==> src/rtl/register_file.sv <==
// register_file: four-entry architectural register file with ALU write-back and a flags latch.
// Optional handshaked host/debug port compiled in when REGFILE_HOST_PORT_EN is defined.
module register_file #(
  parameter int unsigned NUM_REGS = 4,
  parameter int unsigned DATA_W   = 8
) (
  input  logic                             clk,
  input  logic                             rst_n,
  input  logic                             wb_en,
  input  logic [NUM_REGS-1:0]              regs_we,
  input  logic [NUM_REGS-1:0][DATA_W-1:0]  regs_inp,
  output logic [NUM_REGS-1:0][DATA_W-1:0]  regs_oup,
  input  logic [7:0]                       alu_status,
  output logic [7:0]                       flags,
  input  logic                             host_req,
  input  logic                             host_wr,
  input  logic [1:0]                       host_addr,
  input  logic [DATA_W-1:0]                host_wdata,
  output logic                             host_ack,
  output logic [DATA_W-1:0]                host_rdata,
  output logic                             host_busy
);

  logic [NUM_REGS-1:0][DATA_W-1:0] regs_q, regs_d;
  logic [7:0]                      flags_q, flags_d;

  // Host write request into the register array; only ever raised while wb_en is low.
  logic              host_we;
  logic [1:0]        host_waddr;
  logic [DATA_W-1:0] host_wval;

`ifdef REGFILE_HOST_PORT_EN

  typedef enum logic [1:0] {StIdle, StPend, StDone} host_state_e;

  host_state_e       state_q, state_d;
  logic              cap_wr_q, cap_wr_d;
  logic [1:0]        cap_addr_q, cap_addr_d;
  logic [DATA_W-1:0] cap_wdata_q, cap_wdata_d;
  logic [DATA_W-1:0] rdata_q, rdata_d;

  always_comb begin
    state_d     = state_q;
    cap_wr_d    = cap_wr_q;
    cap_addr_d  = cap_addr_q;
    cap_wdata_d = cap_wdata_q;
    rdata_d     = rdata_q;
    host_we     = 1'b0;
    unique case (state_q)
      StIdle: begin
        if (host_req) begin
          cap_wr_d    = host_wr;
          cap_addr_d  = host_addr;
          cap_wdata_d = host_wdata;
          state_d     = StPend;
        end
      end
      StPend: begin
        // ALU write-back owns the array this cycle; retry on the next one.
        if (!wb_en) begin
          if (cap_wr_q) begin
            host_we = 1'b1;
          end else begin
            rdata_d = regs_q[cap_addr_q];
          end
          state_d = StDone;
        end
      end
      StDone: begin
        if (!host_req) begin
          state_d = StIdle;
        end
      end
      default: state_d = StIdle;
    endcase
  end

  always_ff @(posedge clk or negedge rst_n) begin
    if (!rst_n) begin
      state_q     <= StIdle;
      cap_wr_q    <= 1'b0;
      cap_addr_q  <= '0;
      cap_wdata_q <= '0;
      rdata_q     <= '0;
    end else begin
      state_q     <= state_d;
      cap_wr_q    <= cap_wr_d;
      cap_addr_q  <= cap_addr_d;
      cap_wdata_q <= cap_wdata_d;
      rdata_q     <= rdata_d;
    end
  end

  assign host_waddr = cap_addr_q;
  assign host_wval  = cap_wdata_q;
  assign host_ack   = (state_q == StDone);
  assign host_busy  = (state_q != StIdle);
  assign host_rdata = rdata_q;

`else

  logic unused_host;
  assign unused_host = ^{host_req, host_wr, host_addr, host_wdata};

  assign host_we    = 1'b0;
  assign host_waddr = '0;
  assign host_wval  = '0;
  assign host_ack   = 1'b0;
  assign host_busy  = 1'b0;
  assign host_rdata = '0;

`endif

  always_comb begin
    regs_d  = regs_q;
    flags_d = flags_q;
    if (wb_en) begin
      flags_d = alu_status;
      for (int i = 0; i < int'(NUM_REGS); i++) begin
        if (regs_we[i]) begin
          regs_d[i] = regs_inp[i];
        end
      end
    end
    if (host_we) begin
      regs_d[host_waddr] = host_wval;
    end
  end

  always_ff @(posedge clk or negedge rst_n) begin
    if (!rst_n) begin
      regs_q  <= '0;
      flags_q <= '0;
    end else begin
      regs_q  <= regs_d;
      flags_q <= flags_d;
    end
  end

  // Outputs come straight from flops, so the ALU loop never closes combinationally.
  assign regs_oup = regs_q;
  assign flags    = flags_q;

endmodule

==> config.mk <==
export PLATFORM = ihp-sg13g2
export DESIGN_NAME = register_file
export DESIGN_NICKNAME = d
export VERILOG_FILES = /design/src/rtl/register_file.sv
export SDC_FILE = /design/constraint.sdc
export NUM_CORES = 1
export LEC_CHECK = 0
export ABC_AREA = 1
export BUFFER_PORTS_ARGS = -buffer_cell sg13g2_buf_2
export CORE_MARGIN = 35
export CORE_UTILIZATION = 49
export DETAILED_ROUTE_END_ITERATION = 10
export PLACE_DENSITY = 0.87
export SLEW_MARGIN = 20
export SYNTH_ARGS = -nofsm -noshare
export SYNTH_HDL_FRONTEND = slang
export SYNTH_SLANG_ARGS = --single-unit
export TNS_END_PERCENT = 20
==> constraint.sdc <==
create_clock -name clk -period 1 [get_ports clk]
set_input_delay 0.25 -clock clk [delete_from_list [all_inputs] [get_ports clk]]
set_output_delay 0.25 -clock clk [all_outputs]
set_load 0.005 [all_outputs]
==> ihp-sg13g2_excerpts/config.mk <==
# Some lines of ihp-sg13g2/config.mk
# The design's config.mk overrides what is set with ?=.
export DONT_USE_CELLS += \
sg13g2_lgcp_1 \
sg13g2_sighold \
sg13g2_slgcp_1 \
sg13g2_dfrbp_2
export CORE_MARGIN ?= 17.5
export PLACE_DENSITY ?= 0.65
export MIN_ROUTING_LAYER    ?= Metal2
export MAX_ROUTING_LAYER    ?= Metal5
==> ihp-sg13g2_excerpts/tech.lef <==
# Some lines of ihp-sg13g2/lef/sg13g2_tech.lef
LAYER Metal1
  TYPE ROUTING ;
  DIRECTION HORIZONTAL ;
  PITCH 0.42 ;
  WIDTH 0.16 ;
END Metal1
LAYER Metal2
  TYPE ROUTING ;
  DIRECTION VERTICAL ;
  PITCH 0.48 ;
  WIDTH 0.20 ;
END Metal2
LAYER Metal3
  TYPE ROUTING ;
  DIRECTION HORIZONTAL ;
  PITCH 0.42 ;
  WIDTH 0.20 ;
END Metal3
LAYER Metal4
  TYPE ROUTING ;
  DIRECTION VERTICAL ;
  PITCH 0.48 ;
  WIDTH 0.20 ;
END Metal4
LAYER Metal5
  TYPE ROUTING ;
  DIRECTION HORIZONTAL ;
  PITCH 0.42 ;
  WIDTH 0.20 ;
END Metal5
# Some lines of ihp-sg13g2/lef/sg13g2_stdcell.lef
SITE CoreSite
  CLASS CORE ;
  SIZE 0.48 BY 3.78 ;
END CoreSite
==> ihp-sg13g2_excerpts/setRC.tcl <==
# Some lines of ihp-sg13g2/setRC.tcl
# kohm/um and pF/um, for estimates until the routed wires are extracted.
set_layer_rc -layer Metal2 -resistance 2.53519E-03 -capacitance 1.69121E-04
set_layer_rc -layer Metal3 -resistance 1.54329E-03 -capacitance 1.82832E-04
set_layer_rc -layer Metal4 -resistance 6.31424E-04 -capacitance 1.66454E-04
set_layer_rc -layer Metal5 -resistance 6.84051E-04 -capacitance 8.57431E-05
set_wire_rc -signal -resistance 2.07259E-03 -capacitance 1.73072E-04
set_wire_rc -clock -resistance 2.48603E-03 -capacitance 1.44812E-04
==> ihp-sg13g2_excerpts/cells.lib <==
/* Excerpt of the cell library that the flow read, with its values unchanged. It holds, for a
   selection of cell families, the type with the most total area after synthesis of run 1. Some
   cells of the worst setup path after synthesis of run 1 are included. Delay tables are given for
   some arcs of that path. Further tables are examples, with their first few index points only.
   Other cells, attributes and tables are omitted. */
/* ihp-sg13g2/lib/sg13g2_stdcell_typ_1p20V_25C.lib */
library (sg13g2_stdcell_typ_1p20V_25C) {
  delay_model : table_lookup;
  capacitive_load_unit (1,pf);
  leakage_power_unit : "1pW";
  time_unit : "1ns";
  voltage_unit : "1V";
  input_threshold_pct_fall : 50;
  input_threshold_pct_rise : 50;
  nom_temperature : 25;
  nom_voltage : 1.2;
  output_threshold_pct_fall : 50;
  output_threshold_pct_rise : 50;
  slew_lower_threshold_pct_fall : 20;
  slew_lower_threshold_pct_rise : 20;
  slew_upper_threshold_pct_fall : 80;
  slew_upper_threshold_pct_rise : 80;
  operating_conditions (sg13g2_stdcell_typ_1p20V_25C) {
    process : 1;
    temperature : 25;
    voltage : 1.2;
  }
  power_lut_template (POWER_7x7ds1) {
    variable_1 : input_transition_time;
    variable_2 : total_output_net_capacitance;
  }
  lu_table_template (TIMING_DELAY_7x7ds1) {
    variable_1 : input_net_transition;
    variable_2 : total_output_net_capacitance;
  }
  power_lut_template (passive_POWER_7x1ds1) {
    variable_1 : input_transition_time;
  }
  cell (sg13g2_buf_1) {
    area : 7.2576;
    cell_leakage_power : 110.317;
    pin (X) {
      direction : "output";
      function : "A";
    }
    pin (A) {
      direction : "input";
      capacitance : 0.00226339;
    }
  }
  cell (sg13g2_buf_16) {
    area : 45.36;
    pin (X) {
      direction : "output";
      function : "A";
      timing () {
        related_pin : "A";
        timing_sense : positive_unate;
        timing_type : combinational;
        cell_rise (TIMING_DELAY_7x7ds1) {
          index_1 ("0.0186, 0.0966, 0.174, 0.3294, 0.6408, 1.263, 2.5074");
          index_2 ("0.001, 0.3744, 0.624, 1.0368, 1.728, 2.88, 4.8");
          values ( \
            "0.0559696, 0.129942, 0.174003, 0.246122, 0.366899, 0.567565, 0.901839", \
            "0.09361, 0.168776, 0.212744, 0.284899, 0.405533, 0.606663, 0.940961", \
            "0.118026, 0.195208, 0.238981, 0.311206, 0.431669, 0.632459, 0.966917", \
            "0.153532, 0.234971, 0.278392, 0.350112, 0.470125, 0.670778, 1.00496", \
            "0.20233, 0.294003, 0.336776, 0.408536, 0.527923, 0.72739, 1.06152", \
            "0.267844, 0.375442, 0.419163, 0.490642, 0.60992, 0.808407, 1.14129", \
            "0.357741, 0.487835, 0.534002, 0.609052, 0.728364, 0.926306, 1.25873" \
          );
        }
      }
    }
    pin (A) {
      direction : "input";
      capacitance : 0.0170499;
    }
  }
  cell (sg13g2_dfrbpq_1) {
    area : 48.9888;
    cell_leakage_power : 510.516;
    pin (Q) {
      direction : "output";
      function : "IQ";
    }
    pin (CLK) {
      direction : "input";
      capacitance : 0.00276968;
      internal_power () {
        rise_power (passive_POWER_7x1ds1) {
          index_1 ("0.0186, 0.0966");
          values ( \
            "0.0110468, 0.0106605" \
          );
        }
      }
    }
    pin (D) {
      direction : "input";
      capacitance : 0.00141962;
    }
    pin (RESET_B) {
      direction : "input";
      capacitance : 0.00508666;
    }
    ff (IQ,IQN) {
      clear : "RESET_B'";
      clocked_on : "CLK";
      next_state : "D";
    }
  }
  cell (sg13g2_nand2_1) {
    area : 7.2576;
    cell_leakage_power : 81.2456;
    pin (Y) {
      direction : "output";
      function : "!(A*B)";
      timing () {
        related_pin : "A";
        timing_sense : negative_unate;
        timing_type : combinational;
        cell_fall (TIMING_DELAY_7x7ds1) {
          index_1 ("0.0186, 0.0966, 0.174, 0.3294, 0.6408, 1.263, 2.5074");
          index_2 ("0.001, 0.0234, 0.039, 0.0648, 0.108, 0.18, 0.3");
          values ( \
            "0.0301493, 0.124142, 0.187883, 0.29313, 0.469409, 0.762919, 1.25192", \
            "0.0529312, 0.165599, 0.230177, 0.335584, 0.511926, 0.805905, 1.2946", \
            "0.0657727, 0.201198, 0.27019, 0.377409, 0.55381, 0.84744, 1.33675", \
            "0.083334, 0.257155, 0.338092, 0.455491, 0.636576, 0.930417, 1.41947", \
            "0.108238, 0.339725, 0.442995, 0.58445, 0.789091, 1.09727, 1.58804", \
            "0.142924, 0.458353, 0.594399, 0.778627, 1.03151, 1.38982, 1.91688", \
            "0.191579, 0.617376, 0.80621, 1.05328, 1.38733, 1.84044, 2.47157" \
          );
        }
      }
      internal_power () {
        related_pin : "B";
        rise_power (POWER_7x7ds1) {
          index_1 ("0.0186, 0.0966");
          index_2 ("0.001, 0.0234, 0.039");
          values ( \
            "0.00191815, 0.00206323, 0.00203896", \
            "0.00176814, 0.00192937, 0.00193448" \
          );
        }
      }
    }
    pin (A) {
      direction : "input";
      capacitance : 0.00288593;
    }
    pin (B) {
      direction : "input";
      capacitance : 0.00297812;
    }
  }
  cell (sg13g2_o21ai_1) {
    area : 9.072;
    cell_leakage_power : 126.64;
    pin (Y) {
      direction : "output";
      function : "!((A1+A2)*B1)";
    }
    pin (A1) {
      direction : "input";
      capacitance : 0.00337155;
    }
    pin (A2) {
      direction : "input";
      capacitance : 0.0033406;
    }
    pin (B1) {
      direction : "input";
      capacitance : 0.00320963;
    }
  }
}
======== The excerpt's cells in the synthesized netlist of run 1 ========
instances and area
  library cell     number  area (µm²)
  dfrbpq_1         40      1959.6
  nand2_1          72      522.5
  buf_1            10      72.6
  o21ai_1          8       72.6
  buf_16           1       45.4
  other types (7)  54      491.7
  all cells        185     3164.3

======== Slew, load and delay along the worst setup path after synthesis of run 1 ========
Ideal clock, no wire load.
start of the path
  kind .................................... in2reg
  arrival at the input port ............... 0.2500 ns
arc by arc
  library cell  timing arc  edge in and out  input slew (ns)  output load (pF)  cell delay (ns)  arrival at the output (ns)
  buf_8         A to X      rise to rise     0.0000           0.0394            0.0618           0.3118
  buf_16        A to X      rise to rise     0.0321           0.0347            0.0692           0.3810
  nand2_2       A to Y      rise to fall     0.0232           0.0228            0.0774           0.4584
  nand2_1       A to Y      fall to rise     0.0819           0.0029            0.0468           0.5052
  nand2_1       A to Y      rise to fall     0.0355           0.0014            0.0370           0.5422
at the end point
  arrival ................................. 0.5422 ns
  required time ........................... 0.8806 ns
  path slack .............................. 0.3384 ns

==> tab_implementation.tex, run 1 <==
\begin{tabular}{lr}
\hline
Metric & Value \\
\hline
\multicolumn{2}{l}{\textbf{Outcome}} \\
\quad Run status & finished clean \\
\multicolumn{2}{l}{\textbf{Worst setup path}} \\
\quad Start of the worst register-to-register path & regs\_oup[6]\$\_DFFE\_PN0P\_ \\
\quad Max stage delay on crit path & 200 ps \\
\quad Critical path cell sequence & buf\_2 \\
\quad Data required time at the worst endpoint & 750 ps \\
\quad RR Endpoint & regs\_oup[6]\$\_DFFE\_PN0P\_ \\
\quad Worst-case register-to-register setup slack & 550 ps \\
\quad Kind of critical path & register to output port \\
\quad Critical Path Sink Type & output port \\
\quad R2r worst-path depth & 2 \\
\quad Worst path arrival time & 510 ps \\
\quad Kind of start point of the critical path & register \\
\quad Number of buffers and inverters on the critical path & 1 \\
\quad Largest delay share family, worst path & flip-flops \\
\quad Critical-path cell with the highest stage delay & sg13g2\_dfrbpq\_1 \\
\quad CP Max Fanout & 2 \\
\multicolumn{2}{l}{\textbf{Place}} \\
\quad Count of buffers from port buffering & 86 \\
\quad Routability cong. & 0.565 \\
\quad HPWL Detailed & 7390 um \\
\multicolumn{2}{l}{\textbf{STA}} \\
\quad Actual transition at the worst max-transition pin & 197 ps \\
\quad Period minus WS final & 756 ps \\
\quad Final sum of negative setup slack & 0 ps \\
\quad Clock skew & 0 ps \\
\quad RSZ-0062 raised after global routing & false \\
\quad Total count of hold-check failures in the final report & 0 \\
\quad Slew margin rel. & 92.1\% \\
\quad Top achievable clock speed & 1320 MHz \\
\quad Max-slew violation total from the final report & 0 \\
\quad Hold Worst Slack & 193 ps \\
\quad Total of endpoints with negative setup slack in the final report & 0 \\
\quad Crit share post-route & 75.6\% \\
\quad Max-fanout violation count & 0 \\
\multicolumn{2}{l}{\textbf{Detailed routing}} \\
\quad Total Routed Length & 8470 um \\
\quad Detailed router's first-iteration violation count & 78 \\
\quad Routed length on Metal3 & 3460 um \\
\quad Average wire per cell in the routed design & 29.1 um \\
\quad 1st-pass router iterations & 4 \\
\quad Post-route antenna net violation count & 0 \\
\quad Remaining design rule violation count & 0 \\
\quad Via count normalized by instance count & 5.02 \\
\quad Vias post-DR & 1,461 \\
\quad Total Metal4 wirelength after detailed routing & 133 um \\
\quad Metal2 Wirelength & 4880 um \\
\multicolumn{2}{l}{\textbf{CTS}} \\
\quad Maximum buffer depth of the clock tree & 2 \\
\quad Number of sinks driven by the clock tree & 40 \\
\quad Number of resized instances in the post-cts repair step & 0 \\
\quad Number of buffers added for setup after CTS & 0 \\
\quad Master cell of the clock root buffer & sg13g2\_buf\_4 \\
\quad CTS hold repair buffers & 0 \\
\quad Skew-Pair Late Insertion Delay & 220 ps \\
\quad Number of buffers inserted during clock tree synthesis & 9 \\
\quad TritonCTS clock tree & done \\
\quad CTS H-tree depth & 3 \\
\quad Worst-path clk slew & 40 ps \\
\multicolumn{2}{l}{\textbf{Die}} \\
\quad Die Y & 150 um \\
\quad Effective utilization at floorplan & 52.2\% \\
\quad Die footprint & 0.0226 mm\^{}2 \\
\quad Boundary Pins & 109 \\
\quad Die width & 150 um \\
\quad Area of the core region & 0.00606 mm\^{}2 \\
\quad Cell row count & 20 \\
\quad Tap cell count & 0 \\
\multicolumn{2}{l}{\textbf{Cells and area}} \\
\quad Sequential cell area & 0.00196 mm\^{}2 \\
\quad Proportion of layout cells with a drive suffix above 1 & 36.4\% \\
\quad Final core utilization & 68.6\% \\
\quad Antenna diode count & 0 \\
\quad Commonest cells after routing, fill and taps aside & sg13g2\_buf\_2 (87), sg13g2\_nand2\_1 (72), sg13g2\_dfrbpq\_1 (40) \\
\quad Synthesis-to-finish area growth & 31.4\% \\
\quad Count of nets after finishing & 352 \\
\quad Most common cell after layout, fill and taps aside & sg13g2\_buf\_2 \\
\quad Multi-input gate area & 929 um\^{}2 \\
\quad Number of fill cells & 302 \\
\multicolumn{2}{l}{\textbf{Power and ir drop}} \\
\quad Power density over cell area & 843 mW/mm\^{}2 \\
\quad Proportion of total power due to net switching & 16.8\% \\
\quad Net switching power of the design & 590 uW \\
\quad Static power due to leakage & 0.146 uW \\
\quad Sequential cell fraction of total power & 69.2\% \\
\quad Cell-internal power & 2920 uW \\
\quad Logic gate share of total power & 12.5\% \\
\quad Share of total power in the clock network & 18.4\% \\
\quad Largest voltage drop on the vdd net & 19,900 uV \\
\multicolumn{2}{l}{\textbf{Logic synthesis}} \\
\quad Dominant cell type by area after synthesis & sg13g2\_dfrbpq\_1 \\
\quad Synth area leaders & sg13g2\_dfrbpq\_1 (62\%), sg13g2\_nand2\_1 (17\%), sg13g2\_nand3\_1 (9.2\%) \\
\quad Share of the synthesized area in the top cell type & 61.9\% \\
\quad Number of distinct standard cells referenced by the synthesized netlist & 12 \\
\quad Yosys synthesis warning count & 1 \\
\quad Sequential element share of the synthesized area & 61.9\% \\
\quad Flip-flop and latch count after synthesis & 40 \\
\quad Mapped Cells & 185 \\
\quad Avg Synthesized Cell Area & 17.1 um\^{}2 \\
\quad Netlist Area Pre-Place & 0.00316 mm\^{}2 \\
\multicolumn{2}{l}{\textbf{Worst hold path}} \\
\quad Hold path start & alu\_status[3] \\
\quad Cells on Worst Hold Path & 3 \\
\quad Worst Hold Endpoint & flags[3]\$\_DFFE\_PN0P\_ \\
\quad Hold Crit Class & primary input to register \\
\multicolumn{2}{l}{\textbf{Global routing}} \\
\quad Via count of the first global-routing pass & 1,563 \\
\quad Wire length of the first global-routing pass & 11,900 um \\
\quad Tot GR Track Use & 5.13\% \\
\quad Sum of overflow across all layers after global routing & 0 \\
\quad Pin count of the biggest net entering global routing & 9 \\
\quad Initial antenna violation count & 0 \\
\multicolumn{2}{l}{\textbf{Job}} \\
\quad Max-cap violations & 0 \\
\hline
\end{tabular}
[flip-flops by register name, summed over array words and instances, names as in the netlist]
name      cells
flags         8
regs_oup     32
[power groups by stage]
stage / combinational (uW) / clock [uW] / sequential, uW
2_1_floorplan: 153 / 0 / 2440
3_3_place_gp: 428 / 0 / 2440
3_5_place_dp: 443 / 0 / 2450
4_1_cts: 444 / 664 / 2430
5_1_grt: 493 / 716 / 2440
6_report: 437 / 644 / 2420
[layout make-up]
class                      instances  share of cell area [%]
inverter                           8                    1.05
sequential                        40                    47.1
clock buffer                       9                    3.14
timing repair buffer             108                    24.6
multi-input combinational        116                    22.3
tie                               10                    1.75
[Yosys cell counts, drive strengths merged]
| cell type | instances |
|---|---|
| buf | 20 |
| tielo | 1 |
| dfrbpq | 40 |
| nand3 | 32 |
| inv | 8 |
| nand2 | 76 |
| o21ai | 8 |
[worst max path at each step]
stage	slack (ps)	cells past startpoint	endpoint	from
floorplan	340	5	regs_oup[24]$_DFFE_PN0P_	wb_en
global route	200	1	regs_oup[6]	regs_oup[6]$_DFFE_PN0P_
detailed placement	90	5	regs_oup[2]$_DFFE_PN0P_	wb_en
global placement	150	5	regs_oup[1]$_DFFE_PN0P_	wb_en
CTS	230	1	regs_oup[15]	regs_oup[15]$_DFFE_PN0P_
finish	240	1	regs_oup[6]	regs_oup[6]$_DFFE_PN0P_
[per-stage QoR]
step                      power (uW)  instance area (um^2)  std cells  worst slack [ps]
after floorplan                 2600                  3230        194               338
after global placement          2870                  4030        282               148
after detailed placement        2890                  4030        282              87.4
after CTS                       3530                  4160        291               232
after global routing            3640                  4160        291               200
final                           3510                  4160        291               244
[kinds of logic after synthesis]
kind of cell,after synthesis,share of synthesized area [%]
and+or+nand+nor,108,27.1
DFF,40,61.9
buffers and inverters,28,8.49
AOI/OAI and AO/OA,8,2.29
other,1,0.229
[metal layers]
layer   global-route usage, %  part of all wire, %  vias up
Metal1                      -                    -      817
Metal2                   13.3                   58      633
Metal3                   7.64                   41       11
Metal4                  0.200                  1.6        0
Metal5                      0                    0        -
(Power assumes the default switching activity.)
==> run 2, diff against run 1 <==
Settings changed: CORE_UTILIZATION 49 to 45, PLACE_DENSITY 0.87 to 0.81.
Clock period 1 ns to 0.8 ns, I/O delays scaled along.
==> run 2 against run 1 <==
Net effect: global-route usage decreased by 0.45 points; sequential power increased by 25%; highest routed layer unchanged; non-clock buffer count up 2; die area is 4.7% higher.
==> tab_implementation.tex, run 2 (same netlist as run 1, synthesis figures left out) <==
\begin{tabular}{lr}
\hline
Metric & Value \\
\hline
\multicolumn{2}{l}{\textbf{Outcome}} \\
\quad Run status & finished clean (unchanged) \\
\multicolumn{2}{l}{\textbf{Place}} \\
\quad Area after detailed placement & 0.00408 mm\^{}2 (was 0.00403 mm\^{}2) \\
\quad HPWL Detailed & 7260 um (was 7390 um) \\
\quad Routability cong. & 0.529 (was 0.565) \\
\quad Count of buffers from port buffering & 86 (unchanged) \\
\multicolumn{2}{l}{\textbf{STA}} \\
\quad Crit share post-route & 87.7\% \\
\quad Actual transition at the worst max-transition pin & 229 ps (was 197 ps) \\
\quad Total count of hold-check failures in the final report & 0 (unchanged) \\
\quad Slew margin rel. & 90.9\% (was 92.1\%) \\
\quad Max-fanout violation count & 0 (unchanged) \\
\quad Period minus WS final & 702 ps \\
\quad Total of endpoints with negative setup slack in the final report & 0 (unchanged) \\
\quad Hold Worst Slack & 139 ps (was 193 ps) \\
\quad Clock skew & 0 ps (unchanged) \\
\quad Top achievable clock speed & 1420 MHz \\
\quad RSZ-0062 raised after global routing & false (unchanged) \\
\quad Final sum of negative setup slack & 0 ps (unchanged) \\
\quad Max-slew violation total from the final report & 0 (unchanged) \\
\multicolumn{2}{l}{\textbf{Global routing}} \\
\quad Wire length of the first global-routing pass & 11,700 um (was 11,900 um) \\
\quad Grt Metal2 use & 11.7\% (was 13.3\%) \\
\quad Metal4 Use GR & 0\% (was 0.200\%) \\
\quad Initial antenna violation count & 0 (unchanged) \\
\quad Via count of the first global-routing pass & 1,553 (was 1,563) \\
\quad Routing layer with the top usage in global route & Metal2 (unchanged) \\
\quad Metal3 usage in global routing & 7.44\% (was 7.64\%) \\
\quad Sum of overflow across all layers after global routing & 0 (unchanged) \\
\quad Pin count of the biggest net entering global routing & 9 (unchanged) \\
\quad Tot GR Track Use & 4.68\% (was 5.13\%) \\
\multicolumn{2}{l}{\textbf{Cells and area}} \\
\quad Count of nets after finishing & 354 (was 352) \\
\quad Commonest cells after routing, fill and taps aside & sg13g2\_buf\_2 (86), sg13g2\_nand2\_1 (72), sg13g2\_dfrbpq\_1 (40) (was sg13g2\_buf\_2 (87), sg13g2\_nand2\_1 (72), sg13g2\_dfrbpq\_1 (40)) \\
\quad Most common cell after layout, fill and taps aside & sg13g2\_buf\_2 (unchanged) \\
\quad Proportion of layout cells with a drive suffix above 1 & 36.5\% (was 36.4\%) \\
\quad Antenna diode count & 0 (unchanged) \\
\quad Number of fill cells & 353 (was 302) \\
\quad Synthesis-to-finish area growth & 33.1\% (was 31.4\%) \\
\quad Design area & 0.00421 mm\^{}2 (was 0.00416 mm\^{}2) \\
\quad Final core utilization & 63.5\% (was 68.6\%) \\
\quad Flip-flop count of the largest register after layout & 32 (unchanged) \\
\multicolumn{2}{l}{\textbf{Worst setup path}} \\
\quad Worst path arrival time & 500 ps (was 510 ps) \\
\quad Kind of critical path & register to output port (unchanged) \\
\quad Critical path cell sequence & buf\_2 (unchanged) \\
\quad Kind of start point of the critical path & register (unchanged) \\
\quad Critical-path cell with the highest stage delay & sg13g2\_dfrbpq\_1 (unchanged) \\
\quad Critical Path Sink Type & output port (unchanged) \\
\quad CP Max Fanout & 2 (unchanged) \\
\quad Number of buffers and inverters on the critical path & 1 (unchanged) \\
\quad Max stage delay on crit path & 200 ps (about the same) \\
\quad Data required time at the worst endpoint & 600 ps (was 750 ps) \\
\quad Largest delay share family, worst path & flip-flops (unchanged) \\
\multicolumn{2}{l}{\textbf{Die}} \\
\quad Effective utilization at floorplan & 47.7\% (was 52.2\%) \\
\quad Die width & 154 um (was 150 um) \\
\quad Area of the core region & 0.00663 mm\^{}2 (was 0.00606 mm\^{}2) \\
\quad Die Y & 154 um (was 150 um) \\
\quad Boundary Pins & 109 (unchanged) \\
\quad Tap cell count & 0 (unchanged) \\
\quad Cell row count & 21 (was 20) \\
\quad Die footprint & 0.0237 mm\^{}2 (was 0.0226 mm\^{}2) \\
\multicolumn{2}{l}{\textbf{CTS}} \\
\quad Skew-Pair Late Insertion Delay & 220 ps (about the same) \\
\quad Number of buffers added for setup after CTS & 0 (unchanged) \\
\quad Worst-path clk slew & 40 ps (about the same) \\
\quad Number of resized instances in the post-cts repair step & 0 (unchanged) \\
\quad Number of buffers inserted during clock tree synthesis & 9 (unchanged) \\
\quad CTS hold repair buffers & 0 (unchanged) \\
\quad Number of sinks driven by the clock tree & 40 (unchanged) \\
\quad CTS H-tree depth & 3 (unchanged) \\
\quad Master cell of the clock root buffer & sg13g2\_buf\_4 (unchanged) \\
\quad Maximum buffer depth of the clock tree & 2 (unchanged) \\
\quad TritonCTS clock tree & done (unchanged) \\
\multicolumn{2}{l}{\textbf{Power and ir drop}} \\
\quad Largest voltage drop on the vdd net & 9160 uV (was 19,900 uV) \\
\quad Static power due to leakage & 0.179 uW (was 0.146 uW) \\
\quad Power density over cell area & 1040 mW/mm\^{}2 (was 843 mW/mm\^{}2) \\
\multicolumn{2}{l}{\textbf{Detailed routing}} \\
\quad Via count normalized by instance count & 4.80 (was 5.02) \\
\quad Detailed router's first-iteration violation count & 58 (was 78) \\
\quad Total Routed Length & 8270 um (was 8470 um) \\
\quad Post-route antenna net violation count & 0 (unchanged) \\
\quad 1st-pass router iterations & 4 (unchanged) \\
\quad Average wire per cell in the routed design & 28.2 um (was 29.1 um) \\
\quad Remaining design rule violation count & 0 (unchanged) \\
\quad Vias post-DR & 1,406 (was 1,461) \\
\multicolumn{2}{l}{\textbf{Worst hold path}} \\
\quad Hold Crit Class & primary input to register (unchanged) \\
\multicolumn{2}{l}{\textbf{Job}} \\
\quad Max-cap violations & 0 (unchanged) \\
\hline
\end{tabular}
-- run 2: cell types whose count changed in the layout (fill, tap and decap cells not counted), sizes merged --
cell	previous run	this run
buf	117	119
-- run 2: routing by layer --
| metal | vias up | wire (um) | part of all wire [%] |
|---|---|---|---|
| Metal3 | 2 | 3560 | 43 |
| Metal2 | 583 | 4700 | 57 |
| Metal4 | 0 | 7 | 0.085 |
| Metal5 | - | 0 | 0 |
| Metal1 | 821 | - | - |
-- run 2: worst paths after layout --
kind,from,endpoint,slack [ps],cells after the start
max in group asynchronous,rst_n,regs_oup[21]$_DFFE_PN0P_,300,2
min,alu_status[6],flags[6]$_DFFE_PN0P_,140,3
max reg2reg,flags[2]$_DFFE_PN0P_,flags[2]$_DFFE_PN0P_,350,2
min reg2reg,regs_oup[19]$_DFFE_PN0P_,regs_oup[19]$_DFFE_PN0P_,290,2
max,flags[2]$_DFFE_PN0P_,flags[2],100,1
min in group asynchronous,rst_n,regs_oup[18]$_DFFE_PN0P_,210,1
-- run 2: area by class of cell --
type | instances | area [um^2] | share of cell area [%]
clock buffers | 9 | 131 | 3.10
flip-flops and latches | 40 | 1960 | 46.5
tie cells | 10 | 72.6 | 1.72
repair buffers | 110 | 1080 | 25.5
inverters | 8 | 43.5 | 1.03
multi-input cells | 116 | 929 | 22.1
-- run 2: power by group --
| part | total (uW) | switching [uW] | internal [uW] |
|---|---|---|---|
| Sequential | 3030 | 70.7 | 2960 |
| Clock | 800 | 389 | 411 |
| Combinational | 545 | 261 | 285 |
| Total | 4380 | 721 | 3660 |
-- run 2: metrics by stage --
stage	cells	setup WS, ps	power (uW)
global route	293	55.2	4560
CTS	293	77.1	4430
global placement	284	79.2	3600
detailed placement	284	64.2	3620
floorplan	194	188	3250
finish	293	98.0	4380
